The PDK used here is ASAP7 with modified .lib files: the timing, capacitance and power values were changed, while the .lef, .gds and wire RC files are unchanged. All results below are for the modified .lib, and differ from what the original PDK gives.

--- src/rtl/program_loader_if.sv ---
// Byte-stream and instruction-memory write bundle used by program_loader.
// The loader connects to the slave modport; the byte source and memory model connect to master.
interface program_loader_if #(
  parameter int ADDR_W = 10
);
  logic [7:0]        rx_data;
  logic              rx_valid;
  logic              rx_ready;
  logic              mem_we;
  logic [ADDR_W-1:0] mem_addr;
  logic [31:0]       mem_din;

  modport slave (
    input  rx_data, rx_valid,
    output rx_ready, mem_we, mem_addr, mem_din
  );

  modport master (
    output rx_data, rx_valid,
    input  rx_ready, mem_we, mem_addr, mem_din
  );
endinterface

--- src/rtl/program_loader.sv ---
// Serial program loader: packs a counted byte frame into 32-bit words, writes instruction memory
// and holds the CPU in reset until the load completes. Optional trailing XOR checksum: LOADER_CHECKSUM_EN.
module program_loader #(
  parameter int ADDR_W = 10,
  parameter int DEPTH  = 1024
) (
  input  logic              clk,
  input  logic              reset,
  program_loader_if.slave   bus,
  input  logic              reload,
  output logic              cpu_reset,
  output logic              done,
  output logic              error,
  output logic [ADDR_W:0]   words_loaded,
  output logic [2:0]        state_dbg
);

  typedef enum logic [2:0] {
    CNT_HI = 3'd0,
    CNT_LO = 3'd1,
    DATA   = 3'd2,
    CHK    = 3'd3,
    FLUSH  = 3'd4,
    DONE   = 3'd5,
    ERR    = 3'd6
  } state_t;

  localparam logic [15:0] DEPTH16 = 16'(DEPTH);

  state_t            state, nxt;
  logic [7:0]        count_hi;
  logic [15:0]       cnt_full;
  logic [ADDR_W-1:0] last_idx;
  logic [ADDR_W-1:0] widx;
  logic [1:0]        byte_idx;
  logic [23:0]       word;
  logic              mem_we_r;
  logic [ADDR_W-1:0] mem_addr_r;
  logic [31:0]       mem_din_r;
  logic              rx_ready_c;
  logic              acc;
`ifdef LOADER_CHECKSUM_EN
  logic [7:0]        csum;
`endif

  // Handshake: a byte transfers on a rising edge where rx_valid and rx_ready are both high;
  // rx_ready depends only on state and reset, never on rx_valid.
  assign acc          = bus.rx_valid & rx_ready_c;
  assign cnt_full     = {count_hi, bus.rx_data};
  assign bus.rx_ready = rx_ready_c;
  assign bus.mem_we   = mem_we_r;
  assign bus.mem_addr = mem_addr_r;
  assign bus.mem_din  = mem_din_r;
  assign state_dbg    = state;

  always_ff @(posedge clk) begin
    if (reset) state <= CNT_HI;
    else       state <= nxt;
  end

  always_comb begin
    nxt = state;
    case (state)
      CNT_HI: if (acc) nxt = CNT_LO;
      CNT_LO: if (acc) nxt = (cnt_full == 16'd0 || cnt_full > DEPTH16) ? ERR : DATA;
      DATA: begin
        if (acc && byte_idx == 2'd3 && widx == last_idx) begin
`ifdef LOADER_CHECKSUM_EN
          nxt = CHK;
`else
          nxt = FLUSH;
`endif
        end
      end
`ifdef LOADER_CHECKSUM_EN
      // csum already includes the final payload byte by the time CHK samples a byte.
      CHK: if (acc) nxt = (bus.rx_data == csum) ? DONE : ERR;
`endif
      // Holds one cycle so done rises only after the final write is visible.
      FLUSH: nxt = DONE;
      DONE, ERR: if (reload) nxt = CNT_HI;
      default: nxt = CNT_HI;
    endcase
  end

  always_comb begin
    rx_ready_c = 1'b0;
    done       = 1'b0;
    error      = 1'b0;
    cpu_reset  = 1'b1;
    case (state)
      CNT_HI, CNT_LO, DATA, CHK: rx_ready_c = !reset;
      DONE: begin
        done      = 1'b1;
        cpu_reset = 1'b0;
      end
      ERR: error = 1'b1;
      default: ;
    endcase
  end

  always_ff @(posedge clk) begin
    if (reset) begin
      count_hi     <= '0;
      last_idx     <= '0;
      widx         <= '0;
      byte_idx     <= '0;
      word         <= '0;
      mem_we_r     <= 1'b0;
      mem_addr_r   <= '0;
      mem_din_r    <= '0;
      words_loaded <= '0;
`ifdef LOADER_CHECKSUM_EN
      csum         <= '0;
`endif
    end else begin
      mem_we_r <= 1'b0;
      if (acc) begin
        case (state)
          CNT_HI: count_hi <= bus.rx_data;
          CNT_LO: begin
            last_idx <= ADDR_W'(cnt_full - 16'd1);
            widx     <= '0;
            byte_idx <= '0;
`ifdef LOADER_CHECKSUM_EN
            csum     <= '0;
`endif
          end
          DATA: begin
            word     <= {word[15:0], bus.rx_data};
            byte_idx <= byte_idx + 2'd1;
`ifdef LOADER_CHECKSUM_EN
            csum     <= csum ^ bus.rx_data;
`endif
            if (byte_idx == 2'd3) begin
              mem_we_r     <= 1'b1;
              mem_addr_r   <= widx;
              mem_din_r    <= {word, bus.rx_data};
              widx         <= widx + ADDR_W'(1);
              words_loaded <= words_loaded + (ADDR_W+1)'(1);
            end
          end
          default: ;
        endcase
      end
      if ((state == DONE || state == ERR) && reload) words_loaded <= '0;
    end
  end

endmodule

--- src/flat_wrapper.sv ---
// flat-port wrapper written by rule: the top's interface ports become plain ports
module program_loader_flat 
#(
  parameter int ADDR_W = 10,
  parameter int DEPTH  = 1024
)
  (clk, reset, reload, cpu_reset, done, error, words_loaded, state_dbg, bus_rx_data, bus_rx_valid, bus_rx_ready, bus_mem_we, bus_mem_addr, bus_mem_din);
  program_loader_if #(.ADDR_W(ADDR_W)) bus_i ();
  input  logic clk;
  input  logic reset;
  input  logic reload;
  output logic cpu_reset;
  output logic done;
  output logic error;
  output logic [ADDR_W:0] words_loaded;
  output logic [2:0] state_dbg;
  input wire logic [$bits(bus_i.rx_data)-1:0] bus_rx_data;
  input wire logic [$bits(bus_i.rx_valid)-1:0] bus_rx_valid;
  output wire logic [$bits(bus_i.rx_ready)-1:0] bus_rx_ready;
  output wire logic [$bits(bus_i.mem_we)-1:0] bus_mem_we;
  output wire logic [$bits(bus_i.mem_addr)-1:0] bus_mem_addr;
  output wire logic [$bits(bus_i.mem_din)-1:0] bus_mem_din;
  assign bus_i.rx_data = bus_rx_data;
  assign bus_i.rx_valid = bus_rx_valid;
  assign bus_rx_ready = bus_i.rx_ready;
  assign bus_mem_we = bus_i.mem_we;
  assign bus_mem_addr = bus_i.mem_addr;
  assign bus_mem_din = bus_i.mem_din;
  program_loader #(.ADDR_W(ADDR_W), .DEPTH(DEPTH)) u_core (.clk(clk), .reset(reset), .bus(bus_i), .reload(reload), .cpu_reset(cpu_reset), .done(done), .error(error), .words_loaded(words_loaded), .state_dbg(state_dbg));
endmodule
--- config.mk ---
export PLATFORM = asap7
export DESIGN_NAME = program_loader_flat
export DESIGN_NICKNAME = d
export VERILOG_FILES = /design/src/rtl/program_loader_if.sv /design/src/rtl/program_loader.sv /design/src/flat_wrapper.sv
export SDC_FILE = /design/constraint.sdc
export NUM_CORES = 1
export LEC_CHECK = 0
export ABC_AREA = 1
export BC_NLDM_LIB_FILES = /design/modified/asap7sc7p5t_AO_RVT_FF_nldm_211120.lib /design/modified/asap7sc7p5t_INVBUF_RVT_FF_nldm_220122.lib /design/modified/asap7sc7p5t_OA_RVT_FF_nldm_211120.lib /design/modified/asap7sc7p5t_SIMPLE_RVT_FF_nldm_211120.lib /design/modified/asap7sc7p5t_SEQ_RVT_FF_nldm_220123.lib
export BUFFER_PORTS_ARGS = -buffer_cell BUFx4_ASAP7_75t_R
export CORE_MARGIN = 1
export CORE_UTILIZATION = 63
export CORNER = BC
export DETAILED_ROUTE_END_ITERATION = 7
export PLACE_DENSITY_LB_ADDON = 0.12
export RECOVER_POWER = 50
export SLEW_MARGIN = 20
export SYNTH_ARGS = -nofsm -noshare
export SYNTH_HDL_FRONTEND = slang
export SYNTH_SLANG_ARGS = --single-unit
export TNS_END_PERCENT = 50
--- constraint.sdc ---
# times in ps, capacitances in fF
create_clock -name clk -period 390 [get_ports clk]
set_input_delay 78 -clock clk [delete_from_list [all_inputs] [get_ports clk]]
set_output_delay 78 -clock clk [all_outputs]
set_load 2 [all_outputs]
--- asap7_excerpts/config.mk ---
# Excerpt of asap7/config.mk
# A value set with ?= is a default, which the design's own settings replace.
export DONT_USE_CELLS          = *x1p*_ASAP7* *xp*_ASAP7*
export DONT_USE_CELLS          += SDF* ICG*
export PLACE_DENSITY ?= 0.60
export MIN_ROUTING_LAYER       ?= M2
export MIN_CLK_ROUTING_LAYER   ?= M4
export MAX_ROUTING_LAYER       ?= M7
--- asap7_excerpts/tech.lef ---
# Excerpt of asap7/lef/asap7_tech_1x_201209.lef
LAYER M2
  TYPE ROUTING ;
  DIRECTION HORIZONTAL ;
  WIDTH 0.018 ;
  PITCH 0.045 0.036 ;
END M2
LAYER M3
  TYPE ROUTING ;
  DIRECTION VERTICAL ;
  PITCH 0.036 ;
  WIDTH 0.018 ;
END M3
LAYER M4
  TYPE ROUTING ;
  DIRECTION HORIZONTAL ;
  PITCH 0.048 ;
  WIDTH 0.024 ;
END M4
LAYER M5
  TYPE ROUTING ;
  DIRECTION VERTICAL ;
  PITCH 0.048 ;
  WIDTH 0.024 ;
END M5
LAYER M6
  TYPE ROUTING ;
  DIRECTION HORIZONTAL ;
  PITCH 0.064 ;
  WIDTH 0.032 ;
END M6
LAYER M7
  TYPE ROUTING ;
  DIRECTION VERTICAL ;
  PITCH 0.064 ;
  WIDTH 0.032 ;
  TYPE ROUTING ;
  DIRECTION VERTICAL ;
END M7
# Excerpt of asap7/lef/asap7sc7p5t_28_R_1x_220121a.lef
SITE asap7sc7p5t
  CLASS CORE ;
  SIZE 0.054 BY 0.270 ;
END asap7sc7p5t
--- asap7_excerpts/setRC.tcl ---
# Excerpt of asap7/setRC.tcl
# Resistance in kohm and capacitance in fF, per um of wire. Final timing uses extracted values instead.
set_layer_rc -layer M2 -resistance 4.62311E-02 -capacitance 1.84542E-01
set_layer_rc -layer M3 -resistance 3.63251E-02 -capacitance 1.53955E-01
set_layer_rc -layer M4 -resistance 2.03083E-02 -capacitance 1.89434E-01
set_layer_rc -layer M5 -resistance 1.93005E-02 -capacitance 1.71593E-01
set_layer_rc -layer M6 -resistance 1.18619E-02 -capacitance 1.76146E-01
set_layer_rc -layer M7 -resistance 1.25311E-02 -capacitance 1.47030E-01
set_wire_rc -signal -resistance 3.23151E-02 -capacitance 1.73323E-01
set_wire_rc -clock -resistance 5.13971E-02 -capacitance 1.44549E-01
--- asap7_excerpts/modified/cells.lib ---
/* modified .lib: these are not the original PDK's values */
/* Excerpt of the modified library that the flow read. It holds, for a selection of cell families,
   the type with the most instances after synthesis (run 1). It also covers part of the worst setup
   path after synthesis (run 1). Delay tables are given for some arcs of that path, cut to the rows
   and columns near its slews and loads. Further tables are examples, with their first few index
   points only. All files have the units and conditions of the first. Other cells, attributes and
   tables are omitted. */
/* /design/modified/asap7sc7p5t_AO_RVT_FF_nldm_211120.lib (modified) */
library (asap7sc7p5t_AO_RVT_FF_nldm_211120) {
  delay_model : table_lookup;
  capacitive_load_unit (1,ff);
  leakage_power_unit : "1pW";
  time_unit : "1ps";
  voltage_unit : "1V";
  nom_voltage : 0.77;
  lu_table_template (delay_template_7x7_x1) {
    variable_1 : input_net_transition;
    variable_2 : total_output_net_capacitance;
  }
  power_lut_template (power_template_7x7_x1) {
    variable_1 : input_transition_time;
    variable_2 : total_output_net_capacitance;
  }
  cell (AOI21x1_ASAP7_75t_R) {
    area : 0.11664;
    leakage_power () {
      value : 59.7865;
    }
    pin (Y) {
      direction : output;
      function : "(!A1 * !B) + (!A2 * !B)";
      timing () {
        related_pin : "A1";
        timing_sense : negative_unate;
        timing_type : combinational;
        cell_rise (delay_template_7x7_x1) {
          index_1 ("5, 10");
          index_2 ("0.36, 0.72");
          values ( \
            "8.11667, 9.52594", \
            "9.39536, 10.962" \
          );
        }
      }
      internal_power () {
        related_pin : "B";
        when : "(!A1 * !A2)";
        rise_power (power_template_7x7_x1) {
          index_1 ("5, 10, 20");
          index_2 ("0.36, 0.72");
          values ( \
            "0.383264, 0.388907", \
            "0.376814, 0.379945", \
            "0.381823, 0.382943" \
          );
        }
      }
    }
    pin (A1) {
      direction : input;
      capacitance : 0.954638;
      rise_capacitance : 0.941926;
      fall_capacitance : 0.954638;
    }
    pin (A2) {
      direction : input;
      capacitance : 0.839123;
      rise_capacitance : 0.838407;
      fall_capacitance : 0.839123;
    }
    pin (B) {
      direction : input;
      capacitance : 0.956047;
      rise_capacitance : 0.956047;
      fall_capacitance : 0.95413;
    }
  }
}
/* /design/modified/asap7sc7p5t_INVBUF_RVT_FF_nldm_220122.lib (modified) */
library (asap7sc7p5t_INVBUF_RVT_FF_nldm_211120) {
  lu_table_template (delay_template_7x7_x1) {
    variable_1 : input_net_transition;
    variable_2 : total_output_net_capacitance;
  }
  cell (BUFx2_ASAP7_75t_R) {
    area : 0.0729;
    leakage_power () {
      value : 135.687;
    }
    pin (Y) {
      direction : output;
      function : "A";
      timing () {
        related_pin : "A";
        timing_sense : positive_unate;
        timing_type : combinational;
        cell_rise (delay_template_7x7_x1) {
          index_1 ("5, 10, 20");
          index_2 ("1.44, 2.88, 5.76");
          values ( \
            "12.5763, 14.8429, 18.862", \
            "14.0875, 16.3483, 20.3698", \
            "16.7655, 19.0122, 23.0235" \
          );
        }
      }
    }
    pin (A) {
      direction : input;
      capacitance : 0.530879;
      rise_capacitance : 0.530879;
      fall_capacitance : 0.53057;
    }
  }
  cell (INVx1_ASAP7_75t_R) {
    area : 0.04374;
    leakage_power () {
      value : 49.2505;
    }
    pin (Y) {
      direction : output;
      function : "!A";
    }
    pin (A) {
      direction : input;
      capacitance : 0.779436;
      rise_capacitance : 0.779393;
      fall_capacitance : 0.779436;
    }
  }
  cell (INVx3_ASAP7_75t_R) {
    area : 0.0729;
    pin (Y) {
      direction : output;
      function : "!A";
      timing () {
        related_pin : "A";
        timing_sense : negative_unate;
        timing_type : combinational;
        cell_rise (delay_template_7x7_x1) {
          index_1 ("5, 10");
          index_2 ("2.88, 5.76");
          values ( \
            "7.9115, 11.5345", \
            "10.1415, 13.9347" \
          );
        }
      }
    }
    pin (A) {
      direction : input;
      capacitance : 2.23377;
      rise_capacitance : 2.23288;
      fall_capacitance : 2.23377;
    }
  }
  cell (INVx4_ASAP7_75t_R) {
    area : 0.08748;
    pin (Y) {
      direction : output;
      function : "!A";
      timing () {
        related_pin : "A";
        timing_sense : negative_unate;
        timing_type : combinational;
        cell_rise (delay_template_7x7_x1) {
          index_1 ("10, 20, 40");
          index_2 ("5.76, 11.52");
          values ( \
            "12.1268, 17.6155", \
            "15.9029, 22.3656", \
            "21.0574, 29.758" \
          );
        }
      }
    }
    pin (A) {
      direction : input;
      capacitance : 2.95636;
      rise_capacitance : 2.95636;
      fall_capacitance : 2.95216;
    }
  }
}
/* /design/modified/asap7sc7p5t_OA_RVT_FF_nldm_211120.lib (modified) */
library (asap7sc7p5t_OA_RVT_FF_nldm_211120) {
  lu_table_template (delay_template_7x7_x1) {
    variable_1 : input_net_transition;
    variable_2 : total_output_net_capacitance;
  }
  cell (OA21x2_ASAP7_75t_R) {
    area : 0.10206;
    leakage_power () {
      value : 172.854;
    }
    pin (Y) {
      direction : output;
      function : "(A1 * B) + (A2 * B)";
      timing () {
        related_pin : "A1";
        timing_sense : positive_unate;
        timing_type : combinational;
        cell_rise (delay_template_7x7_x1) {
          index_1 ("5, 10");
          index_2 ("1.44, 2.88");
          values ( \
            "22.7233, 26.4", \
            "24.8466, 28.5241" \
          );
        }
      }
    }
    pin (A1) {
      direction : input;
      capacitance : 0.51942;
      rise_capacitance : 0.512501;
      fall_capacitance : 0.51942;
    }
    pin (A2) {
      direction : input;
      capacitance : 0.544732;
      rise_capacitance : 0.544732;
      fall_capacitance : 0.544674;
    }
    pin (B) {
      direction : input;
      capacitance : 0.53451;
      rise_capacitance : 0.53451;
      fall_capacitance : 0.528572;
    }
  }
}
/* /design/modified/asap7sc7p5t_SIMPLE_RVT_FF_nldm_211120.lib (modified) */
library (asap7sc7p5t_SIMPLE_RVT_FF_nldm_250407) {
  lu_table_template (delay_template_7x7) {
    variable_1 : input_net_transition;
    variable_2 : total_output_net_capacitance;
  }
  power_lut_template (power_template_7x7) {
    variable_1 : input_transition_time;
    variable_2 : total_output_net_capacitance;
  }
  cell (AND3x1_ASAP7_75t_R) {
    area : 0.08748;
    cell_leakage_power : 92.2097;
    leakage_power () {
      value : 92.2097;
    }
    pin (Y) {
      direction : output;
      function : "(A * B * C)";
    }
    pin (A) {
      direction : input;
      capacitance : 0.75132;
      rise_capacitance : 0.750285;
      fall_capacitance : 0.75132;
    }
    pin (B) {
      direction : input;
      capacitance : 0.704314;
      rise_capacitance : 0.704314;
      fall_capacitance : 0.691467;
    }
    pin (C) {
      direction : input;
      capacitance : 0.74223;
      rise_capacitance : 0.74223;
      fall_capacitance : 0.7285;
    }
  }
  cell (AND3x2_ASAP7_75t_R) {
    area : 0.10206;
    pin (Y) {
      direction : output;
      function : "(A * B * C)";
      timing () {
        related_pin : "A";
        timing_sense : positive_unate;
        timing_type : combinational;
        cell_rise (delay_template_7x7) {
          index_1 ("10, 20");
          index_2 ("1.44, 2.88, 5.76");
          values ( \
            "19.8189, 22.5715, 27.1366", \
            "22.4327, 25.1694, 29.7265" \
          );
        }
      }
    }
    pin (A) {
      direction : input;
      capacitance : 0.752245;
      rise_capacitance : 0.751255;
      fall_capacitance : 0.752245;
    }
    pin (B) {
      direction : input;
      capacitance : 0.704185;
      rise_capacitance : 0.704185;
      fall_capacitance : 0.691553;
    }
    pin (C) {
      direction : input;
      capacitance : 0.742346;
      rise_capacitance : 0.742346;
      fall_capacitance : 0.728727;
    }
  }
  cell (AND3x4_ASAP7_75t_R) {
    area : 0.20412;
    pin (Y) {
      direction : output;
      function : "(A * B * C)";
      timing () {
        related_pin : "A";
        timing_sense : positive_unate;
        timing_type : combinational;
        cell_rise (delay_template_7x7) {
          index_1 ("20, 40");
          index_2 ("2.88, 5.76");
          values ( \
            "21.6613, 24.424", \
            "25.4241, 28.2457" \
          );
        }
      }
    }
    pin (A) {
      direction : input;
      capacitance : 1.24805;
      rise_capacitance : 1.24571;
      fall_capacitance : 1.24805;
    }
    pin (B) {
      direction : input;
      capacitance : 1.19682;
      rise_capacitance : 1.19682;
      fall_capacitance : 1.15969;
    }
    pin (C) {
      direction : input;
      capacitance : 1.23762;
      rise_capacitance : 1.23762;
      fall_capacitance : 1.19922;
    }
  }
  cell (NAND2x1_ASAP7_75t_R) {
    area : 0.08748;
    cell_leakage_power : 77.4042;
    leakage_power () {
      value : 77.4042;
    }
    pin (Y) {
      direction : output;
      function : "(!A) + (!B)";
      timing () {
        related_pin : "B";
        timing_sense : negative_unate;
        timing_type : combinational;
        cell_rise (delay_template_7x7) {
          index_1 ("20, 40");
          index_2 ("0.72, 1.44");
          values ( \
            "13.0601, 16.692", \
            "17.3286, 22.087" \
          );
        }
      }
      internal_power () {
        related_pin : "B";
        rise_power (power_template_7x7) {
          index_1 ("5, 10");
          index_2 ("0.72, 1.44");
          values ( \
            "0.372948, 0.407753", \
            "0.340151, 0.370348" \
          );
        }
      }
    }
    pin (A) {
      direction : input;
      capacitance : 0.992662;
      rise_capacitance : 0.992662;
      fall_capacitance : 0.961685;
    }
    pin (B) {
      direction : input;
      capacitance : 0.994106;
      rise_capacitance : 0.992625;
      fall_capacitance : 0.994106;
    }
  }
  cell (NAND3x1_ASAP7_75t_R) {
    area : 0.16038;
    pin (Y) {
      direction : output;
      function : "(!A) + (!B) + (!C)";
      timing () {
        related_pin : "A";
        timing_sense : negative_unate;
        timing_type : combinational;
        cell_fall (delay_template_7x7) {
          index_1 ("20, 40");
          index_2 ("0.72, 1.44, 2.88");
          values ( \
            "10.1309, 13.1043, 17.9399", \
            "11.939, 15.8759, 22.2686" \
          );
        }
      }
    }
    pin (A) {
      direction : input;
      capacitance : 1.30703;
      rise_capacitance : 1.30297;
      fall_capacitance : 1.30703;
    }
    pin (B) {
      direction : input;
      capacitance : 1.2714;
      rise_capacitance : 1.2714;
      fall_capacitance : 1.23011;
    }
    pin (C) {
      direction : input;
      capacitance : 1.22674;
      rise_capacitance : 1.22674;
      fall_capacitance : 1.18101;
    }
  }
  cell (NOR2x1_ASAP7_75t_R) {
    area : 0.08748;
    cell_leakage_power : 66.057;
    leakage_power () {
      value : 66.057;
    }
    pin (Y) {
      direction : output;
      function : "(!A * !B)";
    }
    pin (A) {
      direction : input;
      capacitance : 0.81708;
      rise_capacitance : 0.789563;
      fall_capacitance : 0.81708;
    }
    pin (B) {
      direction : input;
      capacitance : 0.828143;
      rise_capacitance : 0.828143;
      fall_capacitance : 0.826673;
    }
  }
  cell (NOR2x2_ASAP7_75t_R) {
    area : 0.1458;
    pin (Y) {
      direction : output;
      function : "(!A * !B)";
      timing () {
        related_pin : "B";
        timing_sense : negative_unate;
        timing_type : combinational;
        cell_fall (delay_template_7x7) {
          index_1 ("5, 10, 20, 40");
          index_2 ("5.76, 11.52, 23.04");
          values ( \
            "13.0953, 21.0345, 36.7664", \
            "14.8728, 22.8677, 38.6362", \
            "18.4238, 26.5344, 42.3568", \
            "23.5555, 33.6066, 49.8608" \
          );
        }
      }
    }
    pin (A) {
      direction : input;
      capacitance : 1.58123;
      rise_capacitance : 1.52909;
      fall_capacitance : 1.58123;
    }
    pin (B) {
      direction : input;
      capacitance : 1.66993;
      rise_capacitance : 1.66993;
      fall_capacitance : 1.66677;
    }
  }
  cell (OR4x1_ASAP7_75t_R) {
    area : 0.10206;
    cell_leakage_power : 72.3875;
    leakage_power () {
      value : 72.3875;
    }
    pin (Y) {
      direction : output;
      function : "(A) + (B) + (C) + (D)";
      timing () {
        related_pin : "A";
        timing_sense : positive_unate;
        timing_type : combinational;
        cell_rise (delay_template_7x7) {
          index_1 ("5, 10, 20");
          index_2 ("0.72, 1.44, 2.88");
          values ( \
            "9.36426, 11.2977, 14.9238", \
            "10.7023, 12.638, 16.2747", \
            "12.5466, 14.521, 18.1887" \
          );
        }
      }
    }
    pin (A) {
      direction : input;
      capacitance : 0.676638;
      rise_capacitance : 0.676638;
      fall_capacitance : 0.675041;
    }
    pin (B) {
      direction : input;
      capacitance : 0.632054;
      rise_capacitance : 0.620208;
      fall_capacitance : 0.632054;
    }
    pin (C) {
      direction : input;
      capacitance : 0.630704;
      rise_capacitance : 0.617656;
      fall_capacitance : 0.630704;
    }
    pin (D) {
      direction : input;
      capacitance : 0.649356;
      rise_capacitance : 0.63517;
      fall_capacitance : 0.649356;
    }
  }
  cell (XOR2x2_ASAP7_75t_R) {
    area : 0.16038;
    cell_leakage_power : 119.867;
    leakage_power () {
      value : 119.867;
    }
    pin (Y) {
      direction : output;
      function : "(A * !B) + (!A * B)";
      timing () {
        related_pin : "A";
        timing_sense : non_unate;
        timing_type : combinational;
        cell_rise (delay_template_7x7) {
          index_1 ("5, 10");
          index_2 ("1.44, 2.88, 5.76");
          values ( \
            "26.5221, 29.4904, 34.5433", \
            "28.2068, 31.1799, 36.2318" \
          );
        }
      }
    }
    pin (A) {
      direction : input;
      capacitance : 0.776744;
      rise_capacitance : 0.716601;
      fall_capacitance : 0.776744;
    }
    pin (B) {
      direction : input;
      capacitance : 0.843757;
      rise_capacitance : 0.843757;
      fall_capacitance : 0.838656;
    }
  }
}
/* /design/modified/asap7sc7p5t_SEQ_RVT_FF_nldm_220123.lib (modified) */
library (asap7sc7p5t_SEQ_RVT_FF_nldm_220123) {
  lu_table_template (delay_template_7x7) {
    variable_1 : input_net_transition;
    variable_2 : total_output_net_capacitance;
  }
  power_lut_template (passive_power_template_7x1) {
    variable_1 : input_transition_time;
  }
  cell (DFFHQNx1_ASAP7_75t_R) {
    area : 0.2916;
    leakage_power () {
      value : 203.442;
    }
    pin (QN) {
      direction : output;
      function : "IQN";
      timing () {
        related_pin : "CLK";
        timing_sense : non_unate;
        timing_type : rising_edge;
        cell_rise (delay_template_7x7) {
          index_1 ("5, 10");
          index_2 ("0.72, 1.44");
          values ( \
            "32.7423, 35.9736", \
            "34.268, 37.4607" \
          );
        }
      }
    }
    pin (CLK) {
      direction : input;
      capacitance : 0.412388;
      rise_capacitance : 0.408785;
      fall_capacitance : 0.412388;
      internal_power () {
        when : "(!D * !QN)";
        fall_power (passive_power_template_7x1) {
          index_1 ("5, 10");
          values ( \
            "1.27739, 1.26708" \
          );
        }
      }
    }
    pin (D) {
      direction : input;
      capacitance : 0.490866;
      rise_capacitance : 0.490866;
      fall_capacitance : 0.489212;
    }
    ff (IQN,IQNN) {
      clocked_on : "CLK";
      next_state : "!D";
    }
  }
}
The following results are with the modified .lib, not the original.
== After elaboration in Yosys (flattened, before gate mapping) ==
Cells that the tools add are included.
Word-level totals
  flip-flop bits (word level): 111
  bits of input ports: 12
  output and inout port bits: 61
  word-level logic and storage cells: 65
Cells by class
  $add $sub $neg: 4
  order comparisons: 1
  equality and inequality tests: 13
  muxes and demuxes: 14
  bitwise operators: 3
  reduce and logical (&&, ||, !) cells: 20
Operators with widths (number)
  $pmux 10 s2: 1
  $gt 16x11->1 const B: 1
  $logic_not 16->1: 1
  $mux 3: 5
  $pmux 3 s5: 1
  $add 11x1->11 const B: 1
  $add 10x1->10 const B: 1
  $eq 10x10->1: 1
  $mux 10: 1
  $sub 10x1->10 const B: 1
  $eq 3x3->1 const B: 3
  $ne 2x1->1 const B: 4
  $reduce_and 2->1: 4
  $eq 3x2->1 const B: 2
  $reduce_and 3->1: 2
  $mux 1: 5
  $pmux 2 s2: 1
  $reduce_and 4->1: 1
  $reduce_or 2->1: 2
  $reduce_or 4->1: 1
  $eq 3x1->1 const B: 1
  $logic_and 1x1->1: 3
  $logic_not 3->1: 1
  $reduce_or 3->1: 1
  8 further kinds: 10

== Depth between registers and ports, before layout ==
Gate-level depths: netlist (run 1).
  depth after elaboration: 8
  gate-level depth with buffers: 9
  gate-level depth less buffers: 9

== Worst setup path before layout (run 1) ==
No wires, ideal clock.
  path kind: in2reg
  from: in reset
  to: reg u_core.widx[3]
  setup time: 14.7 ps
  data arrival time: 222.7 ps
  data required time: 375.3 ps
  path slack: 152.6 ps
  stages on the path: 8
  path buffers: 0
  cells stage by stage: INVx3 AND3x1 AND3x4 NOR2x2 INVx4 NAND3x1 NAND2x1 AND3x2
On the way
  longest elaborated chain between the ends: 4
Ends and longest elaborated chain
  start, declared: RTL line flat_wrapper.sv:10  | input logic reset;
  $logic_not 1->1: RTL line program_loader.sv:92  | CNT_HI, CNT_LO, DATA, CHK: rx_ready_c = !reset;
  $mux 1: RTL line program_loader.sv:91  | case (state)
  $and 1x1->1: RTL line program_loader.sv:48  | assign acc = bus.rx_valid & rx_ready_c;
  $reduce_and 3->1 (no source line)
  end signal, assigned: RTL line program_loader.sv:139  | widx <= widx + ADDR_W'(1);
  end, declared: RTL line program_loader.sv:34  | logic [ADDR_W-1:0] widx;
Several ways; a longest one is shown, not always the timed one.
A chain may end at the register's enable or synchronous reset.

== Worst setup path after layout (run 1) ==
  from: reg u_core.state[0] (netlist: u_core.state_dbg[0])
  to: reg u_core.mem_din_r[26] (netlist: u_core.bus.mem_din[26])
On the way
  longest elaborated chain between the ends: 5
  elaborated cells between the ends (all ways): 8
  classes of those cells: eq/ne: 3; mux: 1; bitwise: 1; reduce/logical: 3
Ends and longest elaborated chain
  start, declared: RTL line program_loader.sv:30  | state_t state, nxt;
  start signal, assigned: RTL line program_loader.sv:58  | else state <= nxt;
  $eq 3x2->1 (tied with other cells): RTL line program_loader.sv:91
  $reduce_or 4->1: RTL line program_loader.sv:91
  $mux 1: RTL line program_loader.sv:91
  $and 1x1->1: RTL line program_loader.sv:48
  $reduce_and 3->1 (no source line) (*)
  end signal, assigned: RTL line program_loader.sv:138  | mem_din_r <= {word, bus.rx_data};
  end, declared: RTL line program_loader.sv:39  | logic [31:0] mem_din_r;
Mark *: on every way between the ends. The rest lies on a longest branch, timed or not.

== Use of the excerpt's cells after synthesis (run 1) ==
Cells by type
  DFFHQNx1: number 111, area 32.368 sq um
  INVx1: number 85, area 3.718 sq um
  NAND2x1: number 47, area 4.112 sq um
  AOI21x1: number 43, area 5.016 sq um
  NOR2x1: number 41, area 3.587 sq um
  OA21x2: number 39, area 3.980 sq um
  BUFx2: number 38, area 2.770 sq um
  AND3x1: number 21, area 1.837 sq um
  XOR2x2: number 9, area 1.443 sq um
  AND3x2: number 5, area 0.510 sq um
  AND3x4: number 3, area 0.612 sq um
  OR4x1: number 3, area 0.306 sq um
  INVx3: number 3, area 0.219 sq um
  NOR2x2: number 2, area 0.292 sq um
  INVx4: number 2, area 0.175 sq um
  NAND3x1: number 1, area 0.160 sq um
  types not in the excerpt (15): number 126, area 13.705 sq um
  total: number 579, area 74.810 sq um

== Cell delays on the worst setup path before layout (run 1) ==
No wires, ideal clock.
Launch
  path kind: in2reg
  input arrival: 78.0 ps
Arcs
  INVx3: timing arc A -> Y, edges fall -> rise, input slew 0.0 ps, load capacitance 5.00 fF, cell delay 8.2 ps
  AND3x1: timing arc A -> Y, edges rise -> rise, input slew 14.9 ps, load capacitance 3.28 fF, cell delay 25.1 ps
  AND3x4: timing arc A -> Y, edges rise -> rise, input slew 22.9 ps, load capacitance 5.09 fF, cell delay 24.3 ps
  NOR2x2: timing arc B -> Y, edges rise -> fall, input slew 13.3 ps, load capacitance 7.85 fF, cell delay 19.0 ps
  INVx4: timing arc A -> Y, edges fall -> rise, input slew 29.7 ps, load capacitance 6.67 fF, cell delay 19.6 ps
  NAND3x1: timing arc A -> Y, edges rise -> fall, input slew 24.1 ps, load capacitance 1.72 fF, cell delay 14.7 ps
  NAND2x1: timing arc B -> Y, edges fall -> rise, input slew 21.1 ps, load capacitance 0.75 fF, cell delay 13.5 ps
  AND3x2: timing arc A -> Y, edges rise -> rise, input slew 18.7 ps, load capacitance 0.49 fF, cell delay 20.3 ps
At the end point
  data arrival time: 222.7 ps
  data required time: 375.3 ps
  path slack: 152.6 ps

The following results are with the modified .lib, not the original.
==> impl_metrics.yaml, run 1 <==
sta:
  slew_headroom_pct: 53.01
  worstMarginPinSlew_ps: 150.4
  tns_ps: 0
  max_freq_mhz: 3151
  grt_setup_unrepaired: "no"
  finalMaxSlewViolations: 0
  hold_viol: 0
  time_the_worst_path_needs_with_i_o_delays_and_setup_ps: 317.3
  worst_clock_skew_ps: 3.517
  setup_viol_count_final: 0
  final_min_period_over_clock_period_pct: 81.37
global_route:
  grt_first_pass_wirelength_mm: 2.072
  remaining_global_route_overflow: 0
  pin_count_of_the_biggest_net_entering_global_routing: 49
  grt_use_total_pct: 9.396
  vias_in_the_first_global_route: 4483
route:
  drtPass1Iterations: 3
  wl_mm: 1.251
  antenna_left: 0
  route.vias.total: 4735
  drcViolationCount: 0
  wl_per_cell_um: 1.764
  drt_first_iter_violations: 126
  vias_per_cell: 6.678
cells_and_area:
  post_route_cells_drive_above_1_share_pct: 30.21
  antenna_cells_inserted: 0
  final_nets: 636
  finalNonFillerCells: 709
  area_grow_syn2layout_pct: 11.73
pwr:
  cell_leakage_power_nw: 71.22
  pwr_density_cell_mw_per_mm2: 13550
  vdd_drop_max_mv: 8.075
flow_run:
  maxCapViolations: 0
worst_setup_path:
  critical_path.cell_chain: "INVx1 > NOR2x1 > AND3x1 > INVx2 > AO21x1 > AOI21x1"
  worst-path-buf-inv: 2
  timing.critical_path.max_delay_family: "buffers and inverters"
  slowest_delay_ps: 80
  crit_slowest_cell: "INVx2"
  timing.setup.critical_path_class: "flop to flop"
  depth_of_the_worst_register_to_register_path: 6
  critical_path.max_fanout: 35
  critical_path_required_ps: 425
  setup.worst_path.start_class: "flop"
  critical_path_depth: 6
  timing.critical_path.to_type: "flop"
  critical_path_arrival_ps: 352
yosys:
  synth-seq-area-share_pct: 43.27
  synth_commonest_cells: "111 x DFFHQNx1, 85 x INVx1, 47 x NAND2x1, 43 x AOI21x1"
  synth.largest_area_cell: "DFFHQNx1"
  mappedNetlistNets: 591
  syn-mean-instance-area_um2: 0.1292
  postSynthCellCount: 579
  most_common_cell_in_the_synthesized_netlist: "DFFHQNx1"
  post-synth-top-area-fraction_pct: 43.27
  asyncSetResetFlopFracSynth_pct: 0
  synthesis.yosys.warnings: 1
  post_synth_main_area_contributors: "DFFHQNx1 43%, AOI21x1 6.7%, NAND2x1 5.5%"
  post_synthesis_cell_area_um2: 74.81
  ys_types: 31
  yosys_register_bits: 111
  synth_flop_cell: "DFFHQNx1"
floorplan:
  floorplan.core_area_um2: 117.2
  initial_core_util_pct: 63.82
  die_width_um: 12.90
  design.die.area_um2: 166.3
  std_cell_rows: 40
  die-height_um: 12.90
  pin_count: 73
clocking:
  tritoncts: "done"
  clock_latency_ps: 48
  hold_buffer_count_at_cts: 0
  ctsRootBufferMaster: "BUFx4"
  clk_transition_reported_paths_ps: 21
  clockBufferDepth: 2
  post_cts_sizing_count: 0
  post-cts-setup-buffers: 0
  tritoncts_num_sinks: 111
  cts.htree.levels: 3
  total_cts_buffers: 9
place:
  port_buffers: 72
  gpl.final_weighted_congestion: 0.5411
  dp.final_hpwl_um: 907.3
  dpl.cell_count: 693
status:
  run_status: "completed"
worst_hold_path:
  min-delay-path-class: "flop to flop"
  min_path_cells: 1
power by group:
group          leakage, nW  internal [W]  switching (W)
registers             24.7      0.000761     0.00000481
logic                 43.4     0.0000397      0.0000334
clock network         3.16      0.000169       0.000125
cell usage in the layout (no fill, tap or decap), types with 4 or more instances in the layout:
cell / count
BUFx4: 81
NOR2x1: 42
AND3x1: 23
AOI22x1: 13
OAI21x1: 8
DFFHQNx1: 111
AOI21x1: 43
NAND2x1: 47
XOR2x2: 9
AND3x2: 5
AND2x2: 16
AO21x1: 41
OA211x2: 17
OA21x2: 39
AND4x1: 4
NOR3x1: 5
INVx1: 89
final timing paths:
path	from	to	slack, ps
worst min register to register	u_core.word[14]	u_core.word[14]	36
worst max register to register	u_core.state_dbg[0]	u_core.bus.mem_din[26]	73
worst max-delay path	u_core.state_dbg[0]	u_core.bus.mem_din[26]	73
worst min-delay path	u_core.word[14]	u_core.word[14]	36
routing by layer:
| metal | routed length [um] | vias to the layer above | track usage, % |
|---|---|---|---|
| M7 | 0 | - | 0 |
| M6 | 0 | 0 | 0 |
| M5 | 28 | 0 | 1.640 |
| M4 | 96 | 50 | 3.656 |
| M3 | 639 | 209 | 19.44 |
| M2 | 487 | 2524 | 21.07 |
| M1 | - | 1952 | - |
metrics by stage:
stage	power, W	hold slack, ps	worst slack (ps)	area, um^2	util [%]
floorplan	0.0008606	34.38	152.6	74.81	-
global placement	0.0008698	35.43	83.64	81.72	69.71
detailed placement	0.0008703	35.81	79.60	81.72	69.71
CTS	0.001137	35.95	120.1	84.05	71.70
global route	0.001148	37.60	60.53	83.59	71.31
finish	0.001133	35.87	72.66	83.59	71.31
final cells by class:
class	count	area (um^2)
multi-input combinational	331	34.55
sequential	111	32.37
clock buffer	14	2.129
inverter	94	4.243
timing repair buffer	77	7.757
clock inverter	2	0.2041
fill	626	33.64
tap	80	2.333
sequential cells by signal, summed over array words and instances (netlist names):
signal / count
u_core.bus.mem_din: 32
u_core.words_loaded: 11
u_core.word: 24
u_core.count_hi: 8
u_core.widx: 10
u_core.bus.mem_we: 1
u_core.byte_idx: 2
u_core.state_dbg: 3
u_core.last_idx: 10
u_core.bus.mem_addr: 10
worst register-to-register path, stage by stage (launching register included):
cell,delay [ps]
DFFHQNx1,47
INVx1,27
NOR2x1,26
AND3x1,53
INVx2,82
AO21x1,55
AOI21x1,14
logic make-up (layout without fill, tap and decap cells):
group                  count (synthesis)  count (layout)  synth area share [%]
AO/OA/AOI/OAI                        168             168                 24.91
flip-flops                           111             111                 43.27
XOR/XNOR                              12              12                 2.573
AND/OR/NAND/NOR                      151             151                 19.10
buffers and inverters                137             187                 10.15
Note: power is estimated with default switching activity, not from simulation.
==> inputs of run 2 (changes only) <==
- CORE_UTILIZATION: 63 -> 53
- clock period: 390 -> 275 ps (I/O delays scaled with it)
The following results are with the modified .lib, not the original.
==> run 2 against run 1 <==
Sequential power increased by 42%. Clock skew decreased by 0.38 ps. Sequential share of layout area decreased by 0.20 points. First-iteration DRC count is 20% lower. Register-to-register slack worse by 45 ps. Wire length is 2.6% higher. Power increased by 38%. Worst hold slack lost 1.7 ps. Combinational power up 42%. Core utilization fell by 10 points. Critical path type is now flop to output pin. Largest cell class unchanged. Largest power group unchanged.
==> impl_metrics.yaml, run 2 (synthesis results as in run 1) <==
sta:
  time_the_worst_path_needs_with_i_o_delays_and_setup_ps: 248.5
  max_freq_mhz: 4024
  slew_headroom_pct: 62.55
  grt_setup_unrepaired: "no"
  final.hold.worst_slack_ps: 34.15
  setup_viol_count_final: 0
  worst_clock_skew_ps: 3.141
  tns_ps: 0
  final_min_period_over_clock_period_pct: 90.36
  finalMaxSlewViolations: 0
  worstMarginPinSlew_ps: 119.8
  post-route-worst-setup-slack_ps: 26.50
  hold_viol: 0
cells_and_area:
  area_grow_syn2layout_pct: 12.32
  antenna_cells_inserted: 0
  post_route_cells_drive_above_1_share_pct: 30.85
  finalNonFillerCells: 718
  finish.instance_area_um2: 84.02
  final_nets: 639
  flip_flop_count_of_the_largest_register_after_layout: 32
  most_common_cell_after_layout_fill_and_taps_aside: "DFFHQNx1"
  commonest_cells_after_routing_fill_and_taps_aside: "111 x DFFHQNx1, 88 x INVx1, 81 x BUFx4"
  fillers: 771
route:
  wl_mm: 1.283
  drt_first_iter_violations: 101
  antenna_left: 0
  vias_per_cell: 6.529
  route.vias.total: 4688
  wl_per_cell_um: 1.787
  drcViolationCount: 0
  drtPass1Iterations: 3
flow_run:
  maxCapViolations: 0
pwr:
  pwr_density_cell_mw_per_mm2: 18590
  vdd_drop_max_mv: 7.051
  cell_leakage_power_nw: 71.74
clocking:
  clock_latency_ps: 48
  tritoncts: "done"
  hold_buffer_count_at_cts: 0
  cts.htree.levels: 3
  tritoncts_num_sinks: 111
  clk_transition_reported_paths_ps: 21
  post_cts_sizing_count: 0
  total_cts_buffers: 9
  clockBufferDepth: 2
  post-cts-setup-buffers: 0
  ctsRootBufferMaster: "BUFx4"
floorplan:
  die-height_um: 13.88
  design.die.area_um2: 192.7
  die_width_um: 13.88
  pin_count: 73
  initial_core_util_pct: 54.49
  floorplan.core_area_um2: 137.3
  std_cell_rows: 43
status:
  run_status: "completed"
worst_setup_path:
  critical_path_arrival_ps: 194
  timing.setup.critical_path_class: "flop to output pin"
  timing.critical_path.to_type: "output pin"
  critical_path.max_fanout: 6
  critical_path_required_ps: 220
  depth_of_the_worst_register_to_register_path: 8
  setup.worst_path.start_class: "flop"
place:
  placement.setup.worst_slack_ps: 15.21
  placed_area_um2: 82.27
  port_buffers: 72
  gpl.final_weighted_congestion: 0.5194
  dp.final_hpwl_um: 928.8
  dpl.cell_count: 702
global_route:
  pin_count_of_the_biggest_net_entering_global_routing: 48
  remaining_global_route_overflow: 0
  vias_in_the_first_global_route: 4554
  grt_first_pass_wirelength_mm: 2.111
  grt_use_total_pct: 8.380
worst_hold_path:
  min_path_cells: 2
  min-delay-path-class: "input port to flop"
## run 2: area by class of cell
class                      count  area (um^2)  area share (%)
clock inverter                 4       0.3062          0.3644
clock buffer                  12        1.706           2.030
tap                           86        2.508           2.985
multi-input combinational    331        34.72           41.32
sequential                   111        32.37           38.52
inverter                      94        4.272           5.084
timing repair buffer          80        8.150           9.700
## run 2: per-stage QoR
stage / power, W / utilization [%]
after floorplan: 0.001221 / -
after global placement: 0.001234 / 59.92
after detailed placement: 0.001235 / 59.92
after CTS: 0.001567 / 61.39
after global routing: 0.001585 / 61.20
final: 0.001562 / 61.20
## run 2: power by group
group | switching, W | total [W] | internal [W] | leakage (nW)
Sequential | 0.00000675 | 0.00109 | 0.00108 | 24.7
Clock | 0.000181 | 0.000372 | 0.000191 | 2.58
Combinational | 0.0000473 | 0.000104 | 0.0000567 | 44.5
## run 2: metal layers
metal	routed length (um)	vias to the layer above	track usage, %
M1	-	1958	-
M2	548	2507	19.52
M3	615	179	16.23
M4	82	44	2.585
M5	37	0	2.697
M6	0	0	0
M7	0	-	0
## run 2: worst max-delay path: stages, from the launching register on
cell and delay [ps]:
DFFHQNx1 47, INVx1 38, AND3x1 29, INVx1 10, BUFx4 20
## run 2: path summary, 6_finish.rpt
check / startpoint / to / slack (ps)
max: u_core.state_dbg[2] / cpu_reset / 27
min: bus_rx_data[7] / u_core.bus.mem_din[7] / 34
max reg2reg: u_core.state_dbg[0] / u_core.widx[2] / 28
min reg2reg: u_core.word[12] / u_core.word[12] / 36
==> inputs of run 3 (changes only) <==
- CORE_MARGIN: 1 -> not set
- REMOVE_ABC_BUFFERS: not set -> 1
The following results are with the modified .lib, not the original.
==> run 3 against run 2 <==
Final area barely moved. Global-route usage is 0.072 points higher. Combinational power barely moved. Sequential share of layout area is essentially flat. Worst hold slack better by 0.58 ps. First-iteration DRC count is 32% lower. Non-clock buffer count is 2 higher. Sequential cell count unchanged. Clock power down 11%. Sequential power hardly changed. Clock-buffer cell count is the same. Final cell count grew 0.28%.
==> impl_metrics.yaml, run 3 (synthesis results as in run 1) <==
status:
  run_status: "completed"
sta:
  time_the_worst_path_needs_with_i_o_delays_and_setup_ps: 244.6
  final_min_period_over_clock_period_pct: 88.96
  slew_headroom_pct: 59.70
  max_freq_mhz: 4088
  final.hold.worst_slack_ps: 34.73
  finalMaxSlewViolations: 0
  post-route-worst-setup-slack_ps: 30.36
  worstMarginPinSlew_ps: 129.0
  grt_setup_unrepaired: "no"
  worst_clock_skew_ps: 4.124
  setup_viol_count_final: 0
  hold_viol: 0
cells_and_area:
  final_nets: 641
  finalNonFillerCells: 720
  post_route_cells_drive_above_1_share_pct: 30.91
  most_common_cell_after_layout_fill_and_taps_aside: "DFFHQNx1"
  finish.instance_area_um2: 83.98
  commonest_cells_after_routing_fill_and_taps_aside: "111 x DFFHQNx1, 89 x INVx1, 81 x BUFx4"
  antenna_cells_inserted: 0
  flip_flop_count_of_the_largest_register_after_layout: 32
  area_grow_syn2layout_pct: 12.26
route:
  vias_per_cell: 6.615
  wl_per_cell_um: 1.769
  drtPass1Iterations: 3
  m2Wirelength_um: 536
  drcViolationCount: 0
  wl_m3_um: 615
  route.vias.total: 4763
  routed_m4_length_um: 79
  drt_first_iter_violations: 69
  wl_mm: 1.274
  antenna_left: 0
worst_setup_path:
  critical_path_arrival_ps: 280
  worstReg2RegEnd: "u_core.bus.mem_din[9]"
  critical_path_required_ps: 310
  timing.critical_path.to_type: "flop"
  setup.worst_path.start_class: "flop"
  timing.setup.critical_path_class: "flop to flop"
  critPathLaunch: "u_core.state_dbg[0]"
  critical_path_depth: 6
  ff2ff_setup_slack_ps: 30
  worstSetupEndpoint: "u_core.bus.mem_din[9]"
  depth_of_the_worst_register_to_register_path: 6
  critical_path.max_fanout: 32
  crit_slowest_cell: "DFFHQNx1"
  slowest_delay_ps: 45
  worst-path-buf-inv: 2
  critical_path.cell_chain: "INVx1 > NOR2x1 > AND3x4 > BUFx2 > AO21x1 > AOI22x1"
  r2r_start: "u_core.state_dbg[0]"
  timing.critical_path.max_delay_family: "compound AO/OA/AOI/OAI gates"
clocking:
  clk_transition_reported_paths_ps: 22
  post_cts_sizing_count: 0
  tritoncts_num_sinks: 111
  post-cts-setup-buffers: 0
  clock_latency_ps: 48
  cts.htree.levels: 3
  total_cts_buffers: 9
  ctsRootBufferMaster: "BUFx4"
  tritoncts: "done"
  hold_buffer_count_at_cts: 0
  clockBufferDepth: 2
floorplan:
  pin_count: 73
  initial_core_util_pct: 54.49
  floorplan.core_area_um2: 137.3
  std_cell_rows: 43
  design.die.area_um2: 192.7
  die_width_um: 13.88
  die-height_um: 13.88
pwr:
  power_frac_comb_pct: 6.9
  cell_leakage_power_nw: 71.64
  p_int_w: 0.001288
  vdd_drop_max_mv: 6.876
  p_switching_w: 0.0002334
  part_of_the_total_power_dissipated_in_sequential_elements_pct: 71.3
  clock_power_share_pct: 21.8
  pwr_density_cell_mw_per_mm2: 18120
  power.switching_fraction_pct: 15.34
place:
  dpl.cell_count: 704
  placed_area_um2: 82.45
  dp.final_hpwl_um: 935.3
  gpl.final_weighted_congestion: 0.5364
  placement.setup.worst_slack_ps: 18.36
  port_buffers: 72
worst_hold_path:
  min-delay-path-class: "input port to flop"
global_route:
  grt_first_pass_wirelength_mm: 2.160
  pin_count_of_the_biggest_net_entering_global_routing: 36
  vias_in_the_first_global_route: 4733
  remaining_global_route_overflow: 0
  grt_use_total_pct: 8.452
flow_run:
  maxCapViolations: 0
run 3: cell types whose count changed in the layout (fill, tap and decap cells not counted), moves of 2 or more:
cell    before  now
BUFx2        1    4
INVx2        4    1
AND3x1      23   21
INVx5        0    2
run 3: through the flow:
step	TNS [ps]	total power, W	utilization [%]
global placement	0	0.001235	60.05
finish	0	0.001522	61.17
global route	0	0.001547	61.17
CTS	0	0.001527	61.31
floorplan	-285.6	0.001210	-
detailed placement	0	0.001236	60.05
run 3: how the worst min path moves through the flow:
stage / from / to / slack (ps) / depth (start not counted)
2_1_floorplan: u_core.word[0] / u_core.word[0] / 34 / 1
3_3_place_gp: u_core.word[13] / u_core.word[13] / 35 / 1
3_5_place_dp: u_core.word[8] / u_core.word[8] / 36 / 1
4_1_cts: bus_rx_data[4] / u_core.bus.mem_din[4] / 33 / 2
5_1_grt: bus_rx_data[4] / u_core.bus.mem_din[4] / 32 / 2
6_report: bus_rx_data[3] / u_core.bus.mem_din[3] / 35 / 2
run 3: power groups by stage:
stage / logic, W / clock network [W] / registers [W]
3_3_place_gp: 0.000105 / 0 / 0.00113
4_1_cts: 0.000106 / 0.000334 / 0.00109
5_1_grt: 0.000110 / 0.000351 / 0.00109
6_report: 0.000105 / 0.000331 / 0.00109
3_5_place_dp: 0.000106 / 0 / 0.00113
2_1_floorplan: 0.0000807 / 0 / 0.00113
run 3: final cells by class:
type                       instances  area, um^2
clock buffer                      12       1.400
clock inverter                     4      0.3353
fill                             734       53.32
inverter                          94       4.301
multi-input combinational        331       34.77
sequential                       111       32.37
tap                               86       2.508
timing repair buffer              82       8.296
run 3: layer usage:
metal | vias to the layer above | part of all wire [%] | GRT usage (%)
M1 | 1962 | - | -
M5 | 0 | 3.3 | 2.997
M2 | 2566 | 42 | 19.14
M4 | 53 | 6.2 | 2.400
M3 | 182 | 48 | 16.79
M6 | 0 | 0 | 0
M7 | - | 0 | 0
